$ cat src/rtl/k12a_spi_queue.sv
// TX/RX byte queues in front of the k12a_spi peripheral, plus a sequencer that
// runs one full-duplex byte per transfer through the peripheral's strobes.
module k12a_spi_queue #(
    parameter  int DEPTH = 4,
    localparam int PTR_W = $clog2(DEPTH)
) (
    input  logic       cpu_clock,
    input  logic       reset,
    input  logic       tx_wr,
    input  logic [7:0] wr_data,
    input  logic       rx_rd,
    output logic [7:0] rd_data,
    output logic       tx_full,
    output logic       tx_empty,
    output logic       rx_full,
    output logic       rx_empty,
    output logic       overflow,
    input  logic       clear_overflow,
    output logic       idle,
    output logic       spi_data_io_store,
    output logic       spi_begin,
    output logic       spi_data_io_load,
    input  logic       spi_busy,
    output logic [7:0] spi_data_out,
    output logic       spi_data_oe,
    input  logic [7:0] spi_data_in
);

    localparam logic [PTR_W:0] FULL_CNT = (PTR_W + 1)'(DEPTH);

    typedef enum logic [2:0] {
        ST_IDLE,
        ST_STORE,
        ST_BEGIN,
        ST_GUARD,
        ST_DRAIN,
        ST_LOAD
    } state_t;

    state_t state_q, state_d;

    logic [7:0]       tx_mem_q [DEPTH];
    logic [PTR_W-1:0] tx_wptr_q, tx_rptr_q;
    logic [PTR_W:0]   tx_cnt_q, tx_cnt_d;
    logic [7:0]       rx_mem_q [DEPTH];
    logic [PTR_W-1:0] rx_wptr_q, rx_rptr_q;
    logic [PTR_W:0]   rx_cnt_q, rx_cnt_d;
    logic             overflow_q, overflow_d;
    logic             store_q, begin_q, load_q, oe_q;
    logic [7:0]       dout_q;
    logic             tx_push, tx_pop, rx_push, rx_pop;
    logic [7:0]       tx_head;

    assign tx_full  = (tx_cnt_q == FULL_CNT);
    assign tx_empty = (tx_cnt_q == '0);
    assign rx_full  = (rx_cnt_q == FULL_CNT);
    assign rx_empty = (rx_cnt_q == '0);

    // A push that meets a full TX FIFO is dropped even if STORE pops this cycle.
    assign tx_push = tx_wr && !tx_full && !reset;
    assign tx_pop  = (state_q == ST_STORE);
    assign rx_push = (state_q == ST_LOAD) && !rx_full && !reset;
    assign rx_pop  = rx_rd && !rx_empty;
    assign tx_head = tx_mem_q[tx_rptr_q];

    assign rd_data           = rx_empty ? 8'h00 : rx_mem_q[rx_rptr_q];
    assign overflow          = overflow_q;
    assign idle              = (state_q == ST_IDLE) && tx_empty && !spi_busy;
    assign spi_data_io_store = store_q;
    assign spi_begin         = begin_q;
    assign spi_data_io_load  = load_q;
    assign spi_data_oe       = oe_q;
    assign spi_data_out      = dout_q;

    always_comb begin
        tx_cnt_d = tx_cnt_q;
        case ({tx_push, tx_pop})
            2'b10:   tx_cnt_d = tx_cnt_q + 1'b1;
            2'b01:   tx_cnt_d = tx_cnt_q - 1'b1;
            default: tx_cnt_d = tx_cnt_q;
        endcase
        rx_cnt_d = rx_cnt_q;
        case ({rx_push, rx_pop})
            2'b10:   rx_cnt_d = rx_cnt_q + 1'b1;
            2'b01:   rx_cnt_d = rx_cnt_q - 1'b1;
            default: rx_cnt_d = rx_cnt_q;
        endcase
        // A set in the same cycle as a clear must win.
        overflow_d = overflow_q;
        if (clear_overflow) overflow_d = 1'b0;
        if (tx_wr && tx_full) overflow_d = 1'b1;
    end

    always_ff @(posedge cpu_clock) begin
        if (tx_push) tx_mem_q[tx_wptr_q] <= wr_data;
        if (rx_push) rx_mem_q[rx_wptr_q] <= spi_data_in;
    end

    always_ff @(posedge cpu_clock) begin
        if (reset) begin
            tx_wptr_q  <= '0;
            tx_rptr_q  <= '0;
            tx_cnt_q   <= '0;
            rx_wptr_q  <= '0;
            rx_rptr_q  <= '0;
            rx_cnt_q   <= '0;
            overflow_q <= 1'b0;
        end else begin
            if (tx_push) tx_wptr_q <= tx_wptr_q + PTR_W'(1);
            if (tx_pop)  tx_rptr_q <= tx_rptr_q + PTR_W'(1);
            if (rx_push) rx_wptr_q <= rx_wptr_q + PTR_W'(1);
            if (rx_pop)  rx_rptr_q <= rx_rptr_q + PTR_W'(1);
            tx_cnt_q   <= tx_cnt_d;
            rx_cnt_q   <= rx_cnt_d;
            overflow_q <= overflow_d;
        end
    end

    // GUARD ignores spi_busy for one cycle while the peripheral raises it.
    always_comb begin
        state_d = state_q;
        case (state_q)
            ST_IDLE:  if (!tx_empty && !rx_full && !spi_busy) state_d = ST_STORE;
            ST_STORE: state_d = ST_BEGIN;
            ST_BEGIN: state_d = ST_GUARD;
            ST_GUARD: state_d = ST_DRAIN;
            ST_DRAIN: if (!spi_busy) state_d = ST_LOAD;
            ST_LOAD:  state_d = ST_IDLE;
            default:  state_d = ST_IDLE;
        endcase
    end

    always_ff @(posedge cpu_clock) begin
        if (reset) begin
            state_q <= ST_IDLE;
            store_q <= 1'b0;
            begin_q <= 1'b0;
            load_q  <= 1'b0;
            oe_q    <= 1'b0;
            dout_q  <= 8'h00;
        end else begin
            state_q <= state_d;
            store_q <= (state_d == ST_STORE);
            begin_q <= (state_d == ST_BEGIN);
            load_q  <= (state_d == ST_LOAD);
            oe_q    <= (state_d == ST_STORE);
            dout_q  <= (state_d == ST_STORE) ? tx_head : 8'h00;
        end
    end

endmodule

$ cat config.mk
export PLATFORM = asap7
export DESIGN_NAME = k12a_spi_queue
export DESIGN_NICKNAME = d
export VERILOG_FILES = /design/src/rtl/k12a_spi_queue.sv
export SDC_FILE = /design/constraint.sdc
export NUM_CORES = 1
export LEC_CHECK = 0
export ABC_CLOCK_PERIOD_IN_PS = 390
export BUFFER_PORTS_ARGS = -buffer_cell BUFx2_ASAP7_75t_R
export CORE_UTILIZATION = 50
export CORNER = TC
export DETAILED_ROUTE_END_ITERATION = 16
export PLACE_DENSITY_LB_ADDON = 0.08
export SYNTH_ARGS = -nofsm -noshare
export SYNTH_HDL_FRONTEND = slang
export SYNTH_SLANG_ARGS = --single-unit
export TNS_END_PERCENT = 1
$ cat constraint.sdc
# times in ps, capacitances in fF
create_clock -name cpu_clock -period 390 [get_ports cpu_clock]
set_input_delay 78 -clock cpu_clock [delete_from_list [all_inputs] [get_ports cpu_clock]]
set_output_delay 78 -clock cpu_clock [all_outputs]
set_load 10 [all_outputs]
Yosys cells after proc, flatten, opt, wreduce, memory -nomap -nowiden --
Memories as Yosys holds them, arrays and structs flattened. A register that Yosys moved wholly into a read port is not among the register bits. Index checks and enable logic that the tools add are counted. Widths: inputs -> output; s select.
Storage, ports and cells: register bits 21, latch bits 0, RAM bits 64, ROM bits 0, input bits 22, output and inout bits 26, word-level logic and storage cells 73, memories 2
Memories:
- rx_mem_q | depth 4, bits a word 8, read ports 1, clocked after memory_dff 1, wr ports 1, line 45 | logic [7:0] rx_mem_q [DEPTH];
- tx_mem_q | depth 4, bits a word 8, read ports 1, clocked after memory_dff 1, wr ports 1, line 42 | logic [7:0] tx_mem_q [DEPTH];
Cells by class: add/subtract/negate cells 8, $mul 0, divide/modulo/power cells 0, magnitude comparators 0, equality and inequality tests 14, shifts and indexed selects 0, muxes and demuxes 14, bitwise operators 1, reduce and logical (&&, ||, !) cells 23
Operator list (number):
- $eq 3x3->1 const B | 5
- $pmux 3 s5 | 1
- $pmux 3 s2 | 2
- $logic_and 1x1->1 | 10
- $eq 3x2->1 const B | 3
- $logic_not 3->1 | 3
- $add 2x1->2 const B | 4
- $mux 8 | 1
- $add 3x1->3 const B | 2
- $eq 3x1->1 const B | 2
- $logic_not 1->1 | 6
- $mux 1 | 6
- $mux 3 | 2
- $reduce_bool 2->1 | 3
- $sub 3x1->3 const B | 2
- $eq 2x1->1 const B | 2
- $eq 2x2->1 const B | 2
- $mux 2 | 2
- $reduce_or 2->1 | 1
- $not 1->1 | 1

Longest topological paths before layout --
Gate-level depths: netlist (run 1).
word-level depth 9, depth in mapped cells 9, depth with buffers taken out 5

Worst setup path before layout (run 1) --
No wires, ideal clock.
kind input to register, from input reset, to memory rx_mem_q[3][7], setup time 17.5 ps, data arrival time 272.9 ps, required time 372.5 ps, slack 99.6 ps, cell stages on the path 8, buffers on the path 4, cells stage by stage BUFx6f -> OR4x1 -> BUFx6f -> OR4x1 -> BUFx6f -> BUFx12f -> NAND2x2 -> OA21x2
Between the ends: word-level cells in the longest chain between the ends 4
RTL lines:
- from (decl) | line 8 | input logic reset,
- $logic_not 1->1 | line 62 | assign rx_push = (state_q == ST_LOAD) && !rx_full && !reset;
- $logic_and 1x1->1 | line 62
- $mux 1 | line 96 | if (rx_push) rx_mem_q[rx_wptr_q] <= spi_data_in;
- $mux 1 (not written as such) | line 96
- to (decl) | line 45
Every way passes these cells.

==> summary.md, run 1 <==
| Metric | Value |
|---|---|
| Largest net degree at the start of global routing | 34 |
| Post-Synthesis Mean Instance Area | about 0.13 um2 |
| LEAKAGE | between 60 and 70 nW |
| Dominant combinational cell family by area after synthesis | simple AND/OR/NAND/NOR gates |
| Slew headroom | a little over half |
| Count of cells along the worst hold path | 2 |
| Vias | around 3.9k |
| Final antenna diode count | 0 |
| Post-Synthesis Net Count | between 500 and 600 |
| Maximum net fanout on the critical path | 32 |
| Leading cell types in the layout, fill and taps excluded | 94 x DFFHQNx1, 68 x NAND2x1, 63 x INVx1 |
| Total area of multi-input combinational cells | approximately 29 um2 |
| Rows | 41 |
| Start-to-end type of the worst setup path | flop to primary output |
| Shortest clock period the worst path allows after layout | ~370 ps |
| CTS tree | built |
| Number of buffers inserted during clock tree synthesis | 9 |
| Worst Path Required | 312 ps |
| Worst min-delay path startpoint | reset |
| DRC violation total after the first TritonRoute iteration | 85 |
| Critical path data arrival time | 295 ps |
| Placed wire-length estimate after detailed placement | 684.9 um |
| Sink count of the clock tree | between 90 and 100 |
| Source-to-sink clock delay at the later pin of the worst-skew pair | around 66 ps |
| Count of synthesis-stage warnings from yosys | 1 |
| Cell area after technology mapping | 63.28 um2 |
| Number of nets in the layout | 541 |
| Startpoint type of the worst setup path | flop |
| Number of different library cells in the post-synthesis netlist | 26 |
| MaxCap Viol Count | 0 |
| Overall die area | 175.5 um2 |
| Overflow left after global routing | 0 |
| CTS H-tree lvls | 3 |
| Vias in the first global route | around 3.6k |
| Total DRC errors in the routed layout | 0 |
| Hold Path End | tx_cnt_q[2] |
| Share of cells above drive strength 1 | 33.78% |
| Vert. Die Dim | around 13 um |
| Number of buffers between clock root and the deepest sink | 2 |
| Finished Core Util | 55.21% |
| Compound-cell area share of the yosys netlist | 21.27% |
| Number of pins with negative max-slew slack in the final report | 0 |
| Area added between synthesis and finish | 7.973% |
| Synthesized netlist cell count | about 490 |
| Sequential share of the synthesized area | between 40% and 50% |
| Share of the clock period used by the worst path | a little over nine tenths |
| Average vias per placed instance | 6.365 |
| Post-synthesis adder-cell area fraction | 0% |
| Crit end category | primary output |
| Endpoint of the lowest-slack register-to-register path | rx_mem_q[0][6] |
| IO Pins | 48 |
| Number of setup buffers added after CTS | 0 |
| Power per standard cell area | ~13,000 nW/um2 |
| Wirelength, routed | 997 um |
| Gr usage total | roughly 7.2% |
| IO buf count | between 40 and 50 |
| Setup TNS Final | 0 ps |
| Fmax | 2.679 GHz |
| Fill cell total of the finished layout | around 700 |
| Width of the chip | between 10 and 15 um |
| Worst voltage drop across the vdd grid | slightly above 7 mV |
| Core region area | around 120 um2 |
| Number of endpoints failing setup at the final stage | 0 |
| Unrepaired setup endpoints after global routing | false |
| Register Area | approximately 28 um2 |
| Outcome | finished clean |
| Clock Skew | a little over 5 ps |
| Post-route ant nets | 0 |
| Routed wire length per instance | approximately 1.6 um |
| Initial core utilization | roughly 50% |
| XOR/XNOR Fraction of Synth Area | 2.028% |
| Class of the most critical hold timing path | input port to flop |
| Total design power | a little under 0.9 mW |
| Slew of the pin with the lowest slew margin | around 150 ps |
| Reg-to-reg slack, setup | about 67 ps |
| Clk Tree Root Cell | BUFx4 |
| Routability congestion estimate from global placement | about 0.51 |
| Wire length of the first global-routing pass | 1640 um |
| Final hold vios | 0 |
| Reg-to-reg critical path startpoint | state_q[1] |
| R2R cell count | 5 |
| Area fraction in and, or, nand and nor cells after synthesis | about 22% |
| Clock-pin slew of the registers on the worst-case setup and hold paths | slightly below 30 ps |
| First-pass detailed-route iteration total | 2 |
| Most common cell after layout, fill and taps aside | DFFHQNx1 |
| Flip-flop and latch count after synthesis | 95 |
cell families after synthesis:
family                    Yosys count
DFF                                95
AOI/OAI and AO/OA                 131
xor gates and xnor gates            8
and+or+nand+nor                   155
buffers and inverters             100
flip-flops by register name, summed over array words and instances (netlist names), 2 cells and up, named ones only:
signal        flops
rx_cnt_q          3
state_q           3
tx_cnt_q          3
tx_wptr_q         2
rx_rptr_q         2
tx_rptr_q         2
tx_mem_q         32
spi_data_out      8
rx_mem_q         32
rx_wptr_q         2
worst max-delay path, cell delays in order, from the launching register on:
cell,delay (ps)
DFFHQNx1,54
BUFx3,49
NAND2x1,16
OA211x2,39
OA21x2,24
BUFx2,35
Yosys cell counts:
library cell,n,area [um2]
OAI21x1,3,0.3499
OA211x2,34,3.966
INVx3,1,0.07290
AO21x1,38,3.324
AND4x1,4,0.4082
INVx1,63,2.756
AND2x2,9,0.7873
BUFx2,16,1.166
BUFx6f,7,1.021
NAND2x1,68,5.949
BUFx4f,3,0.3499
BUFx3,6,0.5249
NOR3x1,2,0.3208
AND3x1,21,1.837
XOR2x2,2,0.3208
NAND2x2,1,0.1458
OR2x2,1,0.08748
XNOR2x2,6,0.9623
OR3x1,7,0.6124
DFFHQNx1,95,27.70
NOR2x1,37,3.237
OR4x1,5,0.5103
AO22x1,1,0.1312
BUFx12f,4,1.050
AOI21x1,5,0.5832
OA21x2,50,5.103
timing repair:
action / in CTS / in global routing
endpoints found under the setup margin: 0 / 8
resized for setup: 0 / 2
hold buffers: 0 / 0
metal layers:
layer | global-route usage (%) | routed length (um)
M4 | 2.181 | 52
M5 | 2.960 | 36
M2 | 15.66 | 421
M7 | 0 | 0
M6 | 0 | 0
M3 | 14.31 | 486
metrics by stage:
stage	hold WS, ps	instance area, um2	setup WS [ps]	instances
floorplan	63.73	63.28	99.59	489
global placement	65.92	65.68	58.82	590
detailed placement	65.22	65.68	48.93	590
CTS	22.34	68.29	6.077	606
global route	19.59	68.32	6.816	606
finish	24.50	68.32	16.69	606
how the worst max path moves through the flow:
| stage | startpoint | to | slack, ps | cells after the start |
|---|---|---|---|---|
| global route | flop | rd_data[7] | 7 | 5 |
| detailed placement | reset | rx_mem_q[1][6] | 49 | 5 |
| CTS | flop | rd_data[7] | 6 | 4 |
| floorplan | reset | rx_mem_q[3][7] | 100 | 8 |
| global placement | reset | rx_mem_q[1][7] | 59 | 5 |
| finish | flop | rd_data[7] | 17 | 5 |
area by class of cell:
class / count / area share [%]
clock buffers: 13 / 3.094
clock inverters: 3 / 0.7256
inverters: 64 / 4.140
multi-input cells: 294 / 41.93
flip-flops and latches: 95 / 40.57
well taps: 82 / 3.500
repair buffers: 55 / 6.039
where the power goes:
group	switching (mW)	internal, mW	total [mW]
sequential	0.0455	0.379	0.425
combinational	0.129	0.125	0.254
clock	0.102	0.112	0.215
total	0.276	0.616	0.893
No activity file was read; power rests on OpenSTA's default activity.
==> inputs of run 2 (changes only) <==
--- a/config.mk
+++ b/config.mk
@@ -7,6 +7,7 @@
 export LEC_CHECK = 0
 export ABC_CLOCK_PERIOD_IN_PS = 390
 export BUFFER_PORTS_ARGS = -buffer_cell BUFx2_ASAP7_75t_R
+export CORE_ASPECT_RATIO = 1.4
 export CORE_UTILIZATION = 50
 export CORNER = TC
 export DETAILED_ROUTE_END_ITERATION = 16
==> run 2 against run 1 <==
  * Sequential power about the same
  * Critical endpoint is now rd_data[6]
  * Clock skew decreased by 1.3 ps
  * Routed wire length up 0.10%
  * Utilization decreased by 1.1 points
  * Register-to-register slack improved by 3 ps
==> summary.md, run 2 (synthesis gave the netlist of run 1 again) <==
| Metric | Value |
|---|---|
| Outcome | finished clean |
| Number of pins with negative max-slew slack in the final report | 0 |
| Vert. Die Dim | 15.31 um |
| Sink count of the clock tree | 95 |
| Core region area | between 100 and 150 um2 |
| # resized after CTS | 0 |
| Slew headroom | ~52% |
| MaxCap Viol Count | 0 |
| Maximum net fanout on the critical path | 12 |
| Setup TNS Final | 0 ps |
| CTS tree | built |
| Overall die area | between 150 and 200 um2 |
| # hold bufs at CTS | 0 |
| Hold Path End | tx_cnt_q[2] |
| Most common cell after layout, fill and taps aside | DFFHQNx1 |
| Slew of the pin with the lowest slew margin | 152.6 ps |
| Clock-pin slew of the registers on the worst-case setup and hold paths | 27 ps |
| Critical path data arrival time | between 200 and 300 ps |
| CTS H-tree lvls | 3 |
| DRC violation total after the first TritonRoute iteration | between 100 and 150 |
| First-pass detailed-route iteration total | 4 |
| Fill cell total of the finished layout | slightly below 700 |
| Finished Core Util | a little over half |
| Largest net degree at the start of global routing | 36 |
| Number of buffers inserted during clock tree synthesis | 9 |
| Final hold vios | 0 |
| Worst path slowest cell | DFFHQNx1 |
| Power per standard cell area | 12,440 nW/um2 |
| Leading cell types in the layout, fill and taps excluded | 94 x DFFHQNx1, 68 x NAND2x1, 63 x INVx1 |
| Final antenna diode count | 0 |
| IO buf count | 47 |
| Overflow left after global routing | 0 |
| Reg-to-reg slack, setup | 70 ps |
| Share of the clock period used by the worst path | between 90% and 100% |
| Average vias per placed instance | between 6 and 7 |
| Cells along the critical path | INVx1 -> OR3x1 -> OA21x2 -> BUFx2 |
| LEAKAGE | slightly below 60 nW |
| Routed wire length per instance | ~1.6 um |
| Startpoint type of the worst setup path | flop |
| Initial core utilization | about half |
| Number of buffers between clock root and the deepest sink | 2 |
| Number of setup buffers added after CTS | 0 |
| Clk Tree Root Cell | BUFx4 |
| Gr usage total | under 10% |
| R2R cell count | 5 |
| Number of nets in the layout | approximately 540 |
| Worst voltage drop across the vdd grid | approximately 3.3 mV |
| Final hold slack | between 20 and 30 ps |
| Post-route ant nets | 0 |
| Peak per-stage delay on the critical path | approximately 72 ps |
| Placed wire-length estimate after detailed placement | a little under 700 um |
| Source-to-sink clock delay at the later pin of the worst-skew pair | around 64 ps |
| Count of cells along the worst hold path | 2 |
| Number of endpoints failing setup at the final stage | 0 |
| Unrepaired setup endpoints after global routing | false |
| Fmax | between 2 and 3 GHz |
| Wire length of the first global-routing pass | between 1500 and 2000 um |
| Reg-to-reg critical path startpoint | state_q[1] |
| Worst min-delay path startpoint | reset |
| Share of cells above drive strength 1 | 33.33% |
| Wirelength, routed | 998 um |
| Routability congestion estimate from global placement | a little over 0.5 |
| Total DRC errors in the routed layout | 0 |
| Width of the chip | between 10 and 15 um |
| Crit end category | primary output |
| Rows | just under 50 |
| Total cell area at the placement stage | ~66 um2 |
| Worst Path Required | between 300 and 400 ps |
| Class of the most critical hold timing path | input port to flop |
| Final instance area | just under 70 um2 |
| Vias in the first global route | between 3k and 4k |
| Area added between synthesis and finish | 6.936% |
| Shortest clock period the worst path allows after layout | 372.2 ps |
| Endpoint of the lowest-slack register-to-register path | rx_mem_q[2][6] |
| Start-to-end type of the worst setup path | flop to primary output |
| Vias | approximately 3.9k |
| Clock Skew | 3.787 ps |
| Total design power | 0.8417 mW |
| IO Pins | 48 |
-- run 2: final cells by class --
type                    count  area, um2  share of cell area (%)
multi-input cells         294      28.64                   42.32
flip-flops and latches     95      27.72                   40.96
repair buffers             53      3.951                   5.839
well taps                  98      2.858                   4.223
inverters                  64      2.829                   4.180
clock buffers              12      1.356                   2.004
clock inverters             4     0.3208                  0.4740
-- run 2: worst max-delay path, delay by kind of cell (launching register included) --
kind,cells,cell delay [ps]
DFF,1,72
and+or+nand+nor,1,63
buffers and inverters,2,56
AOI/OAI and AO/OA,1,34
-- run 2: routing by layer --
| metal | GRT usage (%) | routed length (um) |
|---|---|---|
| M7 | 0 | 0 |
| M5 | 2.760 | 39 |
| M6 | 0 | 0 |
| M3 | 15.37 | 517 |
| M4 | 1.912 | 56 |
| M2 | 14.51 | 384 |
-- run 2: worst max path at each step --
stage / from / end / slack (ps) / cells after the start
CTS: flop / rd_data[6] / 7 / 4
floorplan: reset / rx_mem_q[3][7] / 100 / 8
detailed placement: reset / rx_mem_q[2][1] / 52 / 5
finish: rx_cnt_q[1] / rd_data[6] / 18 / 4
global route: rx_cnt_q[1] / rd_data[7] / 4 / 4
global placement: reset / rx_mem_q[2][3] / 54 / 5
-- run 2: per-stage QoR --
| stage | instances | worst slack [ps] |
|---|---|---|
| CTS | 620 | 7.305 |
| global placement | 604 | 53.94 |
| global route | 620 | 3.919 |
| floorplan | 489 | 99.59 |
| detailed placement | 604 | 51.54 |
| finish | 620 | 17.80 |
-- run 2: report_power, final --
| part | switching (mW) | total (mW) | internal [mW] |
|---|---|---|---|
| Clock | 0.0973 | 0.164 | 0.0665 |
| Combinational | 0.129 | 0.254 | 0.125 |
| Sequential | 0.0448 | 0.424 | 0.379 |
